`src/rtl/ftdi_rx_fifo.sv`:
```
// Receive buffer behind ftdiController: 4-phase rx handshake into a FWFT FIFO with valid/ready output.
// Optional statistics counters are built when FTDI_RX_FIFO_STATS_EN is defined.
module ftdi_rx_fifo #(
  parameter int DEPTH        = 16,
  parameter int AFULL_MARGIN = 4
) (
  input  logic                     in_clk,
  input  logic                     in_rst_n,
  input  logic                     in_rx_hsk_req,
  input  logic [7:0]               in_rx_data,
  output logic                     out_rx_hsk_ack,
  output logic                     out_rx_en,
  input  logic                     in_flush,
  output logic [7:0]               out_data,
  output logic                     out_valid,
  input  logic                     in_ready,
  output logic [$clog2(DEPTH):0]   out_level,
  output logic [15:0]              out_byte_count,
  output logic [7:0]               out_drop_count
);
  localparam int AW = $clog2(DEPTH);
  localparam int LW = AW + 1;
  localparam logic [LW-1:0] FULL_LVL  = LW'(DEPTH);
  localparam logic [LW-1:0] AFULL_LVL = LW'(DEPTH - AFULL_MARGIN);

  typedef enum logic {IDLE, WAIT_LOW} state_t;

  state_t          state, state_nx;
  logic [7:0]      mem [DEPTH];
  logic [AW-1:0]   wr_ptr, rd_ptr;
  logic [LW-1:0]   level, level_nx;
  logic            push, push_st, pop;

  always_comb begin
    state_nx = state;
    push     = 1'b0;
    case (state)
      IDLE: if (in_rx_hsk_req && (level < FULL_LVL)) begin
        push     = 1'b1;
        state_nx = WAIT_LOW;
      end
      WAIT_LOW: if (!in_rx_hsk_req) state_nx = IDLE;
      default: state_nx = IDLE;
    endcase
  end

  // A push during flush still completes the handshake but is not stored.
  assign push_st   = push & ~in_flush;
  assign pop       = out_valid & in_ready & ~in_flush;
  assign level_nx  = in_flush ? '0 : level + LW'(push_st) - LW'(pop);

  assign out_valid      = (level != '0);
  assign out_data       = out_valid ? mem[rd_ptr] : 8'h00;
  assign out_level      = level;
  assign out_rx_hsk_ack = (state == WAIT_LOW);

  always_ff @(posedge in_clk) begin
    if (!in_rst_n) begin
      state     <= IDLE;
      wr_ptr    <= '0;
      rd_ptr    <= '0;
      level     <= '0;
      out_rx_en <= 1'b0;
    end else begin
      state     <= state_nx;
      level     <= level_nx;
      out_rx_en <= (level_nx < AFULL_LVL);
      if (in_flush) begin
        wr_ptr <= '0;
        rd_ptr <= '0;
      end else begin
        if (push_st) wr_ptr <= wr_ptr + AW'(1);
        if (pop)     rd_ptr <= rd_ptr + AW'(1);
      end
    end
  end

  always_ff @(posedge in_clk) begin
    if (push_st) mem[wr_ptr] <= in_rx_data;
  end

`ifdef FTDI_RX_FIFO_STATS_EN
  logic [9:0] drop_sum;
  assign drop_sum = {2'b00, out_drop_count}
                  + (in_flush ? 10'(level) : 10'd0)
                  + 10'(push & in_flush);

  always_ff @(posedge in_clk) begin
    if (!in_rst_n) begin
      out_byte_count <= '0;
      out_drop_count <= '0;
    end else begin
      if (push) out_byte_count <= out_byte_count + 16'd1;
      out_drop_count <= (drop_sum > 10'd255) ? 8'hFF : drop_sum[7:0];
    end
  end
`else
  assign out_byte_count = '0;
  assign out_drop_count = '0;
`endif
endmodule
```
`config.mk`:
```
export PLATFORM = ihp-sg13g2
export DESIGN_NAME = ftdi_rx_fifo
export DESIGN_NICKNAME = d
export VERILOG_FILES = /design/src/rtl/ftdi_rx_fifo.sv
export SDC_FILE = /design/constraint.sdc
export NUM_CORES = 1
export LEC_CHECK = 0
export ABC_AREA = 1
export BUFFER_PORTS_ARGS = -buffer_cell sg13g2_buf_2
export CORE_MARGIN = 18
export CORE_UTILIZATION = 30
export CTS_BUF_LIST = sg13g2_buf_8 sg13g2_buf_16
export DETAILED_ROUTE_END_ITERATION = 16
export GPL_TIMING_DRIVEN = 0
export PLACE_DENSITY_LB_ADDON = 0.08
export SYNTH_ARGS = -nofsm -noshare
export SYNTH_HDL_FRONTEND = slang
export SYNTH_SLANG_ARGS = --single-unit
```
`constraint.sdc`:
```
create_clock -name in_clk -period 3.4 [get_ports in_clk]
set_input_delay 0.17 -clock in_clk [delete_from_list [all_inputs] [get_ports in_clk]]
set_output_delay 0.17 -clock in_clk [all_outputs]
set_load 0.005 [all_outputs]
```
==> results of run 1 <==
==> cell type report <==
type | instances | area (um^2)
fillers | 2762 | 25900
flip-flops and latches | 147 | 7200
multi-input cells | 530 | 4720
clock buffers | 49 | 1500
tie cells | 171 | 1240
plain buffers | 77 | 670
repair buffers | 78 | 635
inverters | 78 | 437
clock inverters | 13 | 70.8
==> state kept, by name (all words and copies together) (netlist names), named ones only <==
signal,cells
mem,128
out_level,5
rd_ptr,4
wr_ptr,4
out_rx_en,1
out_rx_hsk_ack,1
==> path summary, 6_finish.rpt <==
check                           depth (start not counted)                      end
worst min-delay path                                    4  out_level[4]$_SDFF_PN0_
worst max-delay path                                   12              out_data[5]
worst max register to register                          9     mem[10][4]$_DFFE_PP_
worst min register to register                          1   rd_ptr[3]$_SDFFE_PP0P_
==> per-stage QoR <==
stage                     worst slack, ps  hold WS (ps)  utilization, %  instance area (um^2)
after CTS                             794          8.69            38.8                 16500
after global placement               1600           277            34.2                 14500
final                                 794          35.4            38.8                 16500
after global routing                  630          7.97            38.8                 16500
after detailed placement             1210           279            35.1                 14900
after floorplan                      2180           254               -                 14300
==> tightest hold or removal path: stages <==
cell     delay, ps
buf_2           80
nor2_1          60
nand2_2         40
nor2_1          30
==> cells in the final DEF, fill, tap and decap left out, drive strengths merged <==
master	count
nand4	2
dfrbpq	147
tiehi	147
o21ai	201
buf	202
a21oi	78
nor3	9
tielo	24
nand3	27
nand2	161
xnor2	1
inv	91
nand2b	1
and2	4
a221oi	2
nor2	16
nand3b	1
dlygate4sd3	2
nor2b	3
a21o	24
==> power by group through the flow <==
stage	registers, mW	logic (mW)	clock network, mW
3_5_place_dp	2.47	0.180	0
4_1_cts	2.45	0.182	2.07
6_report	2.45	0.186	2.04
3_3_place_gp	2.47	0.174	0
2_1_floorplan	2.46	0.118	0
5_1_grt	2.45	0.210	2.15
==> metal layers <==
metal / up-vias / track usage [%]
Metal4: 7 / 0.336
Metal5: - / 0
Metal2: 2985 / 18.9
Metal1: 3312 / -
Metal3: 174 / 13.3
==> logic make-up (layout without fill, tap and decap cells) <==
logic type | after synthesis | count (layout) | synth area share [%]
simple gates | 224 | 224 | 14.1
flops | 147 | 147 | 55.2
xor+xnor | 1 | 1 | 0.111
other cells | 2 | 171 | 0.111
buf+inv | 155 | 295 | 8.49
compound gates | 305 | 305 | 22.0
==> qor.txt, run 1 <==
Status: finished, violations left
Violated checks: max-fanout violations
H-tree levels: 5
Synth Warn #: 1
Total power: 4.68 mW
Post-CTS Hold Fix Bufs: 2
Filler-free cell count of the finished design: 1143
Clock Pin Slew Worst Setup and Hold Paths: 30 ps
# setup viols final: 0
Comb pwr share: 4.0%
Sink Count: 147
Post-CTS Resized: 0
Cell count after placement: 1079
Critical path's largest stage delay: 230 ps
Post-route clock skew: 6.89 ps
Vias in the first global route: 6545
CTS root buffer: buf_8
Crit-path cells: buf_2 -> buf_1 -> inv_1 -> buf_2 -> buf_1 -> buf_2 -> buf_1 -> a21oi_1 -> o21ai_1 -> nand3_1 -> a21oi_1 -> buf_2
Largest net degree at the start of global routing: 17
Top sig layer: Metal5
# Taps: 0
FP Rows: 54
Slowest CP cell: buf_1
Most frequent cell after synthesis: o21ai_1
Synthesized area: 0.0130 mm^2
Final Hold Vio Count: 0
Via Count: 6478
First-pass GRT wire length: 50.6 mm
Metal3 WL: 16.2 mm
Clock tree buffer depth: 3
Sw Ratio: 16.7%
Hold Path Class: input port to flip-flop
Critical Path End Type: output port
Yosys top cell area share: 55.2%
Top cells by area, synth: dfrbpq_1, o21ai_1, nand2_1, a21oi_1, inv_1
Post-CTS setup buffers: 0
Die width: 245 um
Layout area overhead: 26.3%
Reg2reg start: out_level[4]$_SDFF_PN0_
Max Fclk: 384 MHz
First-pass DRT Iterations: 4
Max-fanout violation count: 1
Nets: 1145
Startpoint Class: flip-flop
P_sw: 783 uW
Flop pwr share: 52.4%
Leak: 1690 nW
Pwr Density: 284 mW/mm^2
Worst path required time: 3230 ps
Setup TNS: 0 ps
Clk network pwr share: 43.7%
Count of cell types in the netlist: 27
Fin crit share: 76.7%
Overflow after GRT: 0
Final ANT Viol Nets: 0
Crit path max fanout: 8
Most used cell, CP: buf_2
Vias per cell: 5.67
WL Metal4: 1.54 mm
DRT iter0 DRCs: 412
RSZ-0062 raised after global routing: false
Die Span Y: 245 um
Syn Inst Count: 834
Reg2Reg Setup Slack: 1680 ps
WL Metal2: 17.8 mm
Mean post-synth cell area: 15.6 um^2
CTS tree: built
Seq/Total Area, Yosys: 55.2%
Final min period: 2610 ps
Maxcap violations: 0
Total inserted antenna cells: 0
Share of layout cells above drive strength 1: 11.5%
DR WL/cell: 31.1 um
Final Max Slew Viols: 0
I/O Buffers: 28
Core area: 0.0424 mm^2
Die Area: 0.0598 mm^2
Slew headroom: 83.6%
WP data arrival: 2440 ps
Area leader, netlist: dfrbpq_1
Synth Register Bits: 147
Worst VDD drop: 12200 uV
Main flop type after synthesis: dfrbpq_1
Ports: 53
Total GRT Usage: 8.00%
Initial antenna violation count: 0
Initial Utilization: 30.7%
Hpwl dp: 27.4 mm
Post-route DRC: 0
Pint: 3.89 mW
Final WL: 35.6 mm
Worst-Margin Slew: 410 ps
Synth top cells by count: o21ai_1, dfrbpq_1, nand2_1
Crit Path Class: flip-flop to output port
Worst Min Path Start: in_flush
Skew-Pair Late Insertion Delay: 380 ps
Num CTS Buffers: 49
Bufs and invs on worst path: 8
Routability cong.: 0.470
Crit path max-delay family: buffers and inverters
No activity file was read; power rests on OpenSTA's default activity.
==> inputs of run 2 (changes only) <==
--- a/config.mk
+++ b/config.mk
@@ -5,7 +5,7 @@
 export SDC_FILE = /design/constraint.sdc
 export NUM_CORES = 1
 export LEC_CHECK = 0
-export ABC_AREA = 1
+export ABC_AREA = 0
 export BUFFER_PORTS_ARGS = -buffer_cell sg13g2_buf_2
 export CORE_MARGIN = 18
 export CORE_UTILIZATION = 30
==> constraint.sdc (replaced) <==
create_clock -name in_clk -period 2.3 [get_ports in_clk]
set_input_delay 0.115 -clock in_clk [delete_from_list [all_inputs] [get_ports in_clk]]
set_output_delay 0.115 -clock in_clk [all_outputs]
set_load 0.005 [all_outputs]
==> run 2 against run 1 <==
Effect of this change:
- the run still ends with max-fanout violations unresolved
- clock power rose by 48%
- sequential share of layout area rose by 1.3 points
- sequential power rose by 47%
- cell area fell by 2.9%
- non-clock buffer count fell by 39
- critical path depth fell by 5
- combinational power rose by 51%
- die area fell by 1.4%
- count of clock-buffer cells in the layout did not move
- routed wire length fell by 26%
- synthesized area fell by 1.6%
- worst setup slack got worse by 530 ps
- critical endpoint unchanged
==> qor.txt, run 2 <==
Worst path required time: 2180 ps (was 3230 ps)
Crit path max fanout: 8 (unchanged)
Filler-free cell count of the finished design: 785 (was 1143)
Num CTS Buffers: 49 (unchanged)
Critical path's largest stage delay: 330 ps (was 230 ps)
Clock tree buffer depth: 3 (unchanged)
Worst VDD drop: 3860 uV (was 12200 uV)
FP Rows: 54 (unchanged)
First-pass GRT wire length: 39.0 mm (was 50.6 mm)
Final WL: 26.3 mm (was 35.6 mm)
Crit-path cells: buf_1 -> buf_2 -> buf_1 -> mux4_1 -> mux4_1 -> nor2b_1 -> buf_2 (was buf_2 -> buf_1 -> inv_1 -> buf_2 -> buf_1 -> buf_2 -> buf_1 -> a21oi_1 -> o21ai_1 -> nand3_1 -> a21oi_1 -> buf_2)
Clock Pin Slew Worst Setup and Hold Paths: 30 ps (about the same)
WL Metal4: 65 um (was 1.54 mm)
Post-CTS setup buffers: 0 (unchanged)
Hold Path Class: input port to flip-flop (unchanged)
CTS tree: built (unchanged)
Violated checks: max-fanout violations (unchanged)
Syn Inst Count: 512 (was 834)
Nets: 787 (was 1145)
Count of cell types in the netlist: 32 (was 27)
Pre-CTS setup slack: 365 ps (was 1210 ps)
Final Hold Vio Count: 0 (unchanged)
Total inserted antenna cells: 0 (unchanged)
Synth Register Bits: 147 (unchanged)
Worst-Margin Slew: 483 ps (was 410 ps)
Worst setup margin: 262 ps (was 794 ps)
RSZ-0062 raised after global routing: false (unchanged)
Layout area overhead: 24.6% (was 26.3%)
Commonest cells after routing, fill and taps aside: dfrbpq_1, tiehi, mux2_1, buf_1 (was o21ai_1, dfrbpq_1, tiehi, nand2_1, buf_1)
Skew-Pair Late Insertion Delay: 370 ps (was 380 ps)
Area leader, netlist: dfrbpq_1 (unchanged)
Share of layout cells above drive strength 1: 12.6% (was 11.5%)
Final ANT Viol Nets: 0 (unchanged)
Core area: 0.0421 mm^2 (was 0.0424 mm^2)
Status: finished, violations left (unchanged)
Maxcap violations: 0 (unchanged)
Metal3 WL: 12.6 mm (was 16.2 mm)
Yosys top cell area share: 56.1% (was 55.2%)
CTS root buffer: buf_8 (unchanged)
Post-route DRC: 0 (unchanged)
First-pass DRT Iterations: 4 (unchanged)
DR WL/cell: 33.6 um (was 31.1 um)
Die Span Y: 243 um (was 245 um)
Critical Path End Type: output port (unchanged)
# Taps: 0 (unchanged)
Total GRT Usage: 6.18% (was 8.00%)
H-tree levels: 5 (unchanged)
Routability cong.: 0.505 (was 0.470)
Most flops, register: mem (unchanged)
Via Count: 4269 (was 6478)
Post-route clock skew: 5.57 ps (was 6.89 ps)
WP data arrival: 1920 ps (was 2440 ps)
Synth top cells by count: dfrbpq_1, mux2_1, buf_1 (was o21ai_1, dfrbpq_1, nand2_1)
Final min period: 2040 ps
Cell count after placement: 721 (was 1079)
Ports: 53 (unchanged)
Sink Count: 147 (unchanged)
I/O Buffers: 19 (was 28)
Max reg flops: 128 (unchanged)
Max-fanout violation count: 1 (unchanged)
Max Fclk: 491 MHz
Initial Utilization: 30.5% (was 30.7%)
Synthesized area: 0.0128 mm^2 (was 0.0130 mm^2)
Vias per cell: 5.44 (was 5.67)
WL Metal2: 13.7 mm (was 17.8 mm)
Crit Path Class: flip-flop to output port (unchanged)
Final Max Slew Viols: 0 (unchanged)
Die width: 243 um (was 245 um)
Crit path max-delay family: buffers and inverters (unchanged)
# setup viols final: 0 (unchanged)
Top cells by area, synth: dfrbpq_1, mux2_1, mux4_1, buf_1, nor2_1 (was dfrbpq_1, o21ai_1, nand2_1, a21oi_1, inv_1)
Layout Utilization: 38.0% (was 38.8%)
Initial antenna violation count: 0 (unchanged)
Synth Warn #: 1 (unchanged)
Overflow after GRT: 0 (unchanged)
Die Area: 0.0590 mm^2 (was 0.0598 mm^2)
Largest net degree at the start of global routing: 17 (unchanged)
Startpoint Class: flip-flop (unchanged)
Bufs and invs on worst path: 4 (was 8)
Most frequent cell after synthesis: dfrbpq_1 (was o21ai_1)
Slew headroom: 80.7% (was 83.6%)
Pwr Density: 430 mW/mm^2 (was 284 mW/mm^2)
DRT iter0 DRCs: 139 (was 412)
Slowest CP cell: buf_1 (unchanged)
Hpwl dp: 18.8 mm (was 27.4 mm)
Leak: 1720 nW (was 1690 nW)
Mean post-synth cell area: 25.1 um^2 (was 15.6 um^2)
Setup TNS: 0 ps (unchanged)
Main flop type after synthesis: dfrbpq_1 (unchanged)
Vias in the first global route: 4929 (was 6545)
Fin crit share: 88.6%
Seq/Total Area, Yosys: 56.1% (was 55.2%)
[run 2: changes by cell type after synthesis, moves of 19 or more]
cell and change:
mux2_1 +130, a21o_1 -24, nand3_1 -23, nand2_1 -128, mux4_1 +38, inv_1 -66, o21ai_1 -199, a21oi_1 -65
nand2_2 -19
[run 2: final timing paths]
kind                           start                 endpoint  slack (ps)  depth (start not counted)
max                        flip-flop              out_data[5]         260                          7
max reg2reg  out_level[4]$_SDFF_PN0_  out_level[1]$_SDFF_PP0_         840                          9
min                    in_rx_data[0]      mem[1][0]$_DFFE_PP_          30                          2
min reg2reg      mem[1][6]$_DFFE_PP_      mem[1][6]$_DFFE_PP_         310                          1
[run 2: logic make-up after synthesis]
group / synth area share [%]
AND/OR/NAND/NOR: 5.92
flip-flops: 56.1
other: 0.113
buffers and inverters: 5.67
XOR/XNOR: 1.24
multiplexers: 29.7
AO/OA/AOI/OAI: 1.27
[run 2: metrics by stage]
stage | cell area, um^2 | hold WS (ps) | power (mW)
5_1_grt | 16000 | 16.9 | 7.08
2_1_floorplan | 14100 | 197 | 3.83
3_3_place_gp | 14200 | 293 | 3.89
4_1_cts | 16000 | 14.3 | 6.92
3_5_place_dp | 14400 | 303 | 3.90
6_report | 16000 | 29.7 | 6.89
[run 2: metal layers]
layer	track usage (%)	share of wire (%)
Metal3	10.8	48
Metal2	14.3	52
Metal5	0	0
Metal4	0	0.25
[run 2: cell type report]
| class | instances | area, um^2 |
|---|---|---|
| flip-flops and latches | 147 | 7200 |
| tie cells | 171 | 1240 |
| multi-input cells | 280 | 4890 |
| clock buffers | 49 | 1500 |
| plain buffers | 74 | 679 |
| fillers | 2622 | 26100 |
| inverters | 9 | 49.0 |
| repair buffers | 42 | 361 |
| clock inverters | 13 | 70.8 |
[run 2: report_power, final]
part	switching (mW)	internal (mW)	total, mW
combinational	0.133	0.147	0.281
clock	0.927	2.08	3.01
sequential	0.0282	3.57	3.60
[run 2: repair_timing]
action,CTS,global route
endpoints found under the setup margin,3,5
resized for setup,1,1
endpoints found under the hold margin,2,0
hold buffers,2,0
==> inputs of run 3 (changes only) <==
--- a/config.mk
+++ b/config.mk
@@ -12,6 +12,7 @@
 export CTS_BUF_LIST = sg13g2_buf_8 sg13g2_buf_16
 export DETAILED_ROUTE_END_ITERATION = 16
 export GPL_TIMING_DRIVEN = 0
+export MAX_ROUTING_LAYER = Metal4
 export PLACE_DENSITY_LB_ADDON = 0.08
 export SYNTH_ARGS = -nofsm -noshare
 export SYNTH_HDL_FRONTEND = slang
==> run 3 against run 2 <==
Effect of this change:
- the flow still finishes with violations (max-fanout violations)
- die area did not move
- total power shrank 0.11%
- clock skew rose by 8.2 ps
- fmax is essentially flat
- cell area stayed put
- routed wire length hardly changed
- worst hold slack better by 2.0 ps
- sequential power barely moved
- highest routed layer unchanged
==> qor.txt, run 3 (synthesized netlist as in run 2, its figures left out) <==
Status: finished, violations left (unchanged)
Violated checks: max-fanout violations (unchanged)
Hpwl dp: 18.8 mm (unchanged)
First-pass DRT Iterations: 4 (unchanged)
CTS root buffer: buf_8 (unchanged)
CTS tree: built (unchanged)
Vias per cell: 5.43 (was 5.44)
Commonest cells after routing, fill and taps aside: dfrbpq_1, tiehi, mux2_1, buf_1 (unchanged)
Initial antenna violation count: 0 (unchanged)
RSZ-0062 raised after global routing: false (unchanged)
Pwr Density: 430 mW/mm^2 (about the same)
DP Area: 0.0144 mm^2 (unchanged)
I/O Buffers: 19 (unchanged)
Maxcap violations: 0 (unchanged)
Fin crit share: 88.6% (about the same)
Final ANT Viol Nets: 0 (unchanged)
# Taps: 0 (unchanged)
Total GRT Usage: 8.56% (was 6.18%)
Via Count: 4264 (was 4269)
FP Rows: 54 (unchanged)
Die width: 243 um (unchanged)
Crit Path Class: flip-flop to output port (unchanged)
Skew-Pair Late Insertion Delay: 380 ps (was 370 ps)
# setup viols final: 0 (unchanged)
Leak: 1720 nW (unchanged)
Total inserted antenna cells: 0 (unchanged)
Final min period: 2040 ps (about the same)
Final WL: 26.4 mm (was 26.3 mm)
Sink Count: 147 (unchanged)
Slowest CP cell: buf_1 (unchanged)
Vias in the first global route: 4968 (was 4929)
Max Fclk: 491 MHz (about the same)
Startpoint Class: flip-flop (unchanged)
Post-route clock skew: 13.8 ps (was 5.57 ps)
Die Span Y: 243 um (unchanged)
Die Area: 0.0590 mm^2 (unchanged)
Clock tree buffer depth: 3 (unchanged)
Final non-filler cell area: 0.0160 mm^2 (unchanged)
Final Hold Vio Count: 0 (unchanged)
Most flops, register: mem (unchanged)
Largest net degree at the start of global routing: 17 (unchanged)
WP data arrival: 1920 ps (about the same)
H-tree levels: 5 (unchanged)
Max-fanout violation count: 1 (unchanged)
Initial Utilization: 30.5% (unchanged)
Final Max Slew Viols: 0 (unchanged)
Crit path max fanout: 8 (unchanged)
Routability cong.: 0.626 (was 0.505)
Critical path's largest stage delay: 330 ps (about the same)
Worst Min Path Start: in_rx_data[3] (was in_rx_data[0])
WHS: 31.7 ps (was 29.7 ps)
Worst-Margin Slew: 486 ps (was 483 ps)
DR WL/cell: 33.6 um (about the same)
Share of layout cells above drive strength 1: 12.6% (unchanged)
Worst VDD drop: 3860 uV (about the same)
Post-route DRC: 0 (unchanged)
Ports: 53 (unchanged)
Nets: 787 (unchanged)
Reg2reg start: out_level[4]$_SDFF_PN0_ (unchanged)
Num CTS Buffers: 49 (unchanged)
Worst path required time: 2180 ps (about the same)
DRT iter0 DRCs: 137 (was 139)
Slew headroom: 80.6% (was 80.7%)
Setup TNS: 0 ps (unchanged)
Overflow after GRT: 0 (unchanged)
First-pass GRT wire length: 39.0 mm (about the same)
Crit-path cells: buf_1 -> buf_2 -> buf_1 -> mux4_1 -> mux4_1 -> nor2b_1 -> buf_2 (unchanged)
Critical Path End Type: output port (unchanged)
Clock Pin Slew Worst Setup and Hold Paths: 30 ps (about the same)
Hold Path Class: input port to flip-flop (unchanged)
Core area: 0.0421 mm^2 (unchanged)
Max reg flops: 128 (unchanged)
Layout area overhead: 24.6% (unchanged)
-- run 3: layout make-up --
class | instances | area, um^2
Buffer | 74 | 679
Clock buffer | 49 | 1500
Clock inverter | 13 | 70.8
Fill cell | 2622 | 26100
Inverter | 9 | 49.0
Multi-Input combinational cell | 280 | 4890
Sequential cell | 147 | 7200
Tie cell | 171 | 1240
Timing Repair Buffer | 42 | 361
-- run 3: where the power goes --
group | internal (mW) | switching (mW) | total (mW)
Combinational | 0.147 | 0.134 | 0.281
Clock | 2.08 | 0.919 | 3.00
Sequential | 3.57 | 0.0282 | 3.60
-- run 3: final timing paths --
kind                                                end  slack, ps  depth (start not counted)
worst min-delay path                mem[9][3]$_DFFE_PP_         30                          2
worst max-delay path                        out_data[5]        260                          7
worst max register to register  out_level[1]$_SDFF_PP0_        840                          9
worst min register to register      mem[1][6]$_DFFE_PP_        310                          1
-- run 3: repair_timing --
action | in CTS | in global routing
setup endpoints to repair | 3 | 4
endpoints found under the hold margin | 2 | 0
setup buffers | 0 | 0
resized for setup | 1 | 1
hold buffers | 2 | 0
pin swaps | 0 | 0
-- run 3: critical path, delay by kind of cell (launching register included) --
kind / cells / cell delay (ps)
AND/OR/NAND/NOR: 1 / 90
buffers and inverters: 4 / 780
multiplexers: 2 / 520
flip-flops: 1 / 160
-- run 3: per-layer routing --
layer   routed length [um]  vias up  global-route usage [%]  part of all wire [%]
Metal4                 208        0                       0                  0.79
Metal1                   -     2312                       -                     -
Metal2               13600     1916                    14.2                    52
Metal5                   0        -                       -                     0
Metal3               12600       36                    10.8                    48
-- run 3: stage by stage --
step / power (mW) / setup slack, ps / utilization [%] / cells
after floorplan: 3.83 / 1120 / - / 681
after global placement: 3.89 / 705 / 33.8 / 700
after detailed placement: 3.90 / 365 / 34.1 / 721
after CTS: 6.92 / 25.5 / 38.0 / 785
after global routing: 7.09 / 114 / 38.0 / 785
final: 6.88 / 262 / 38.0 / 785
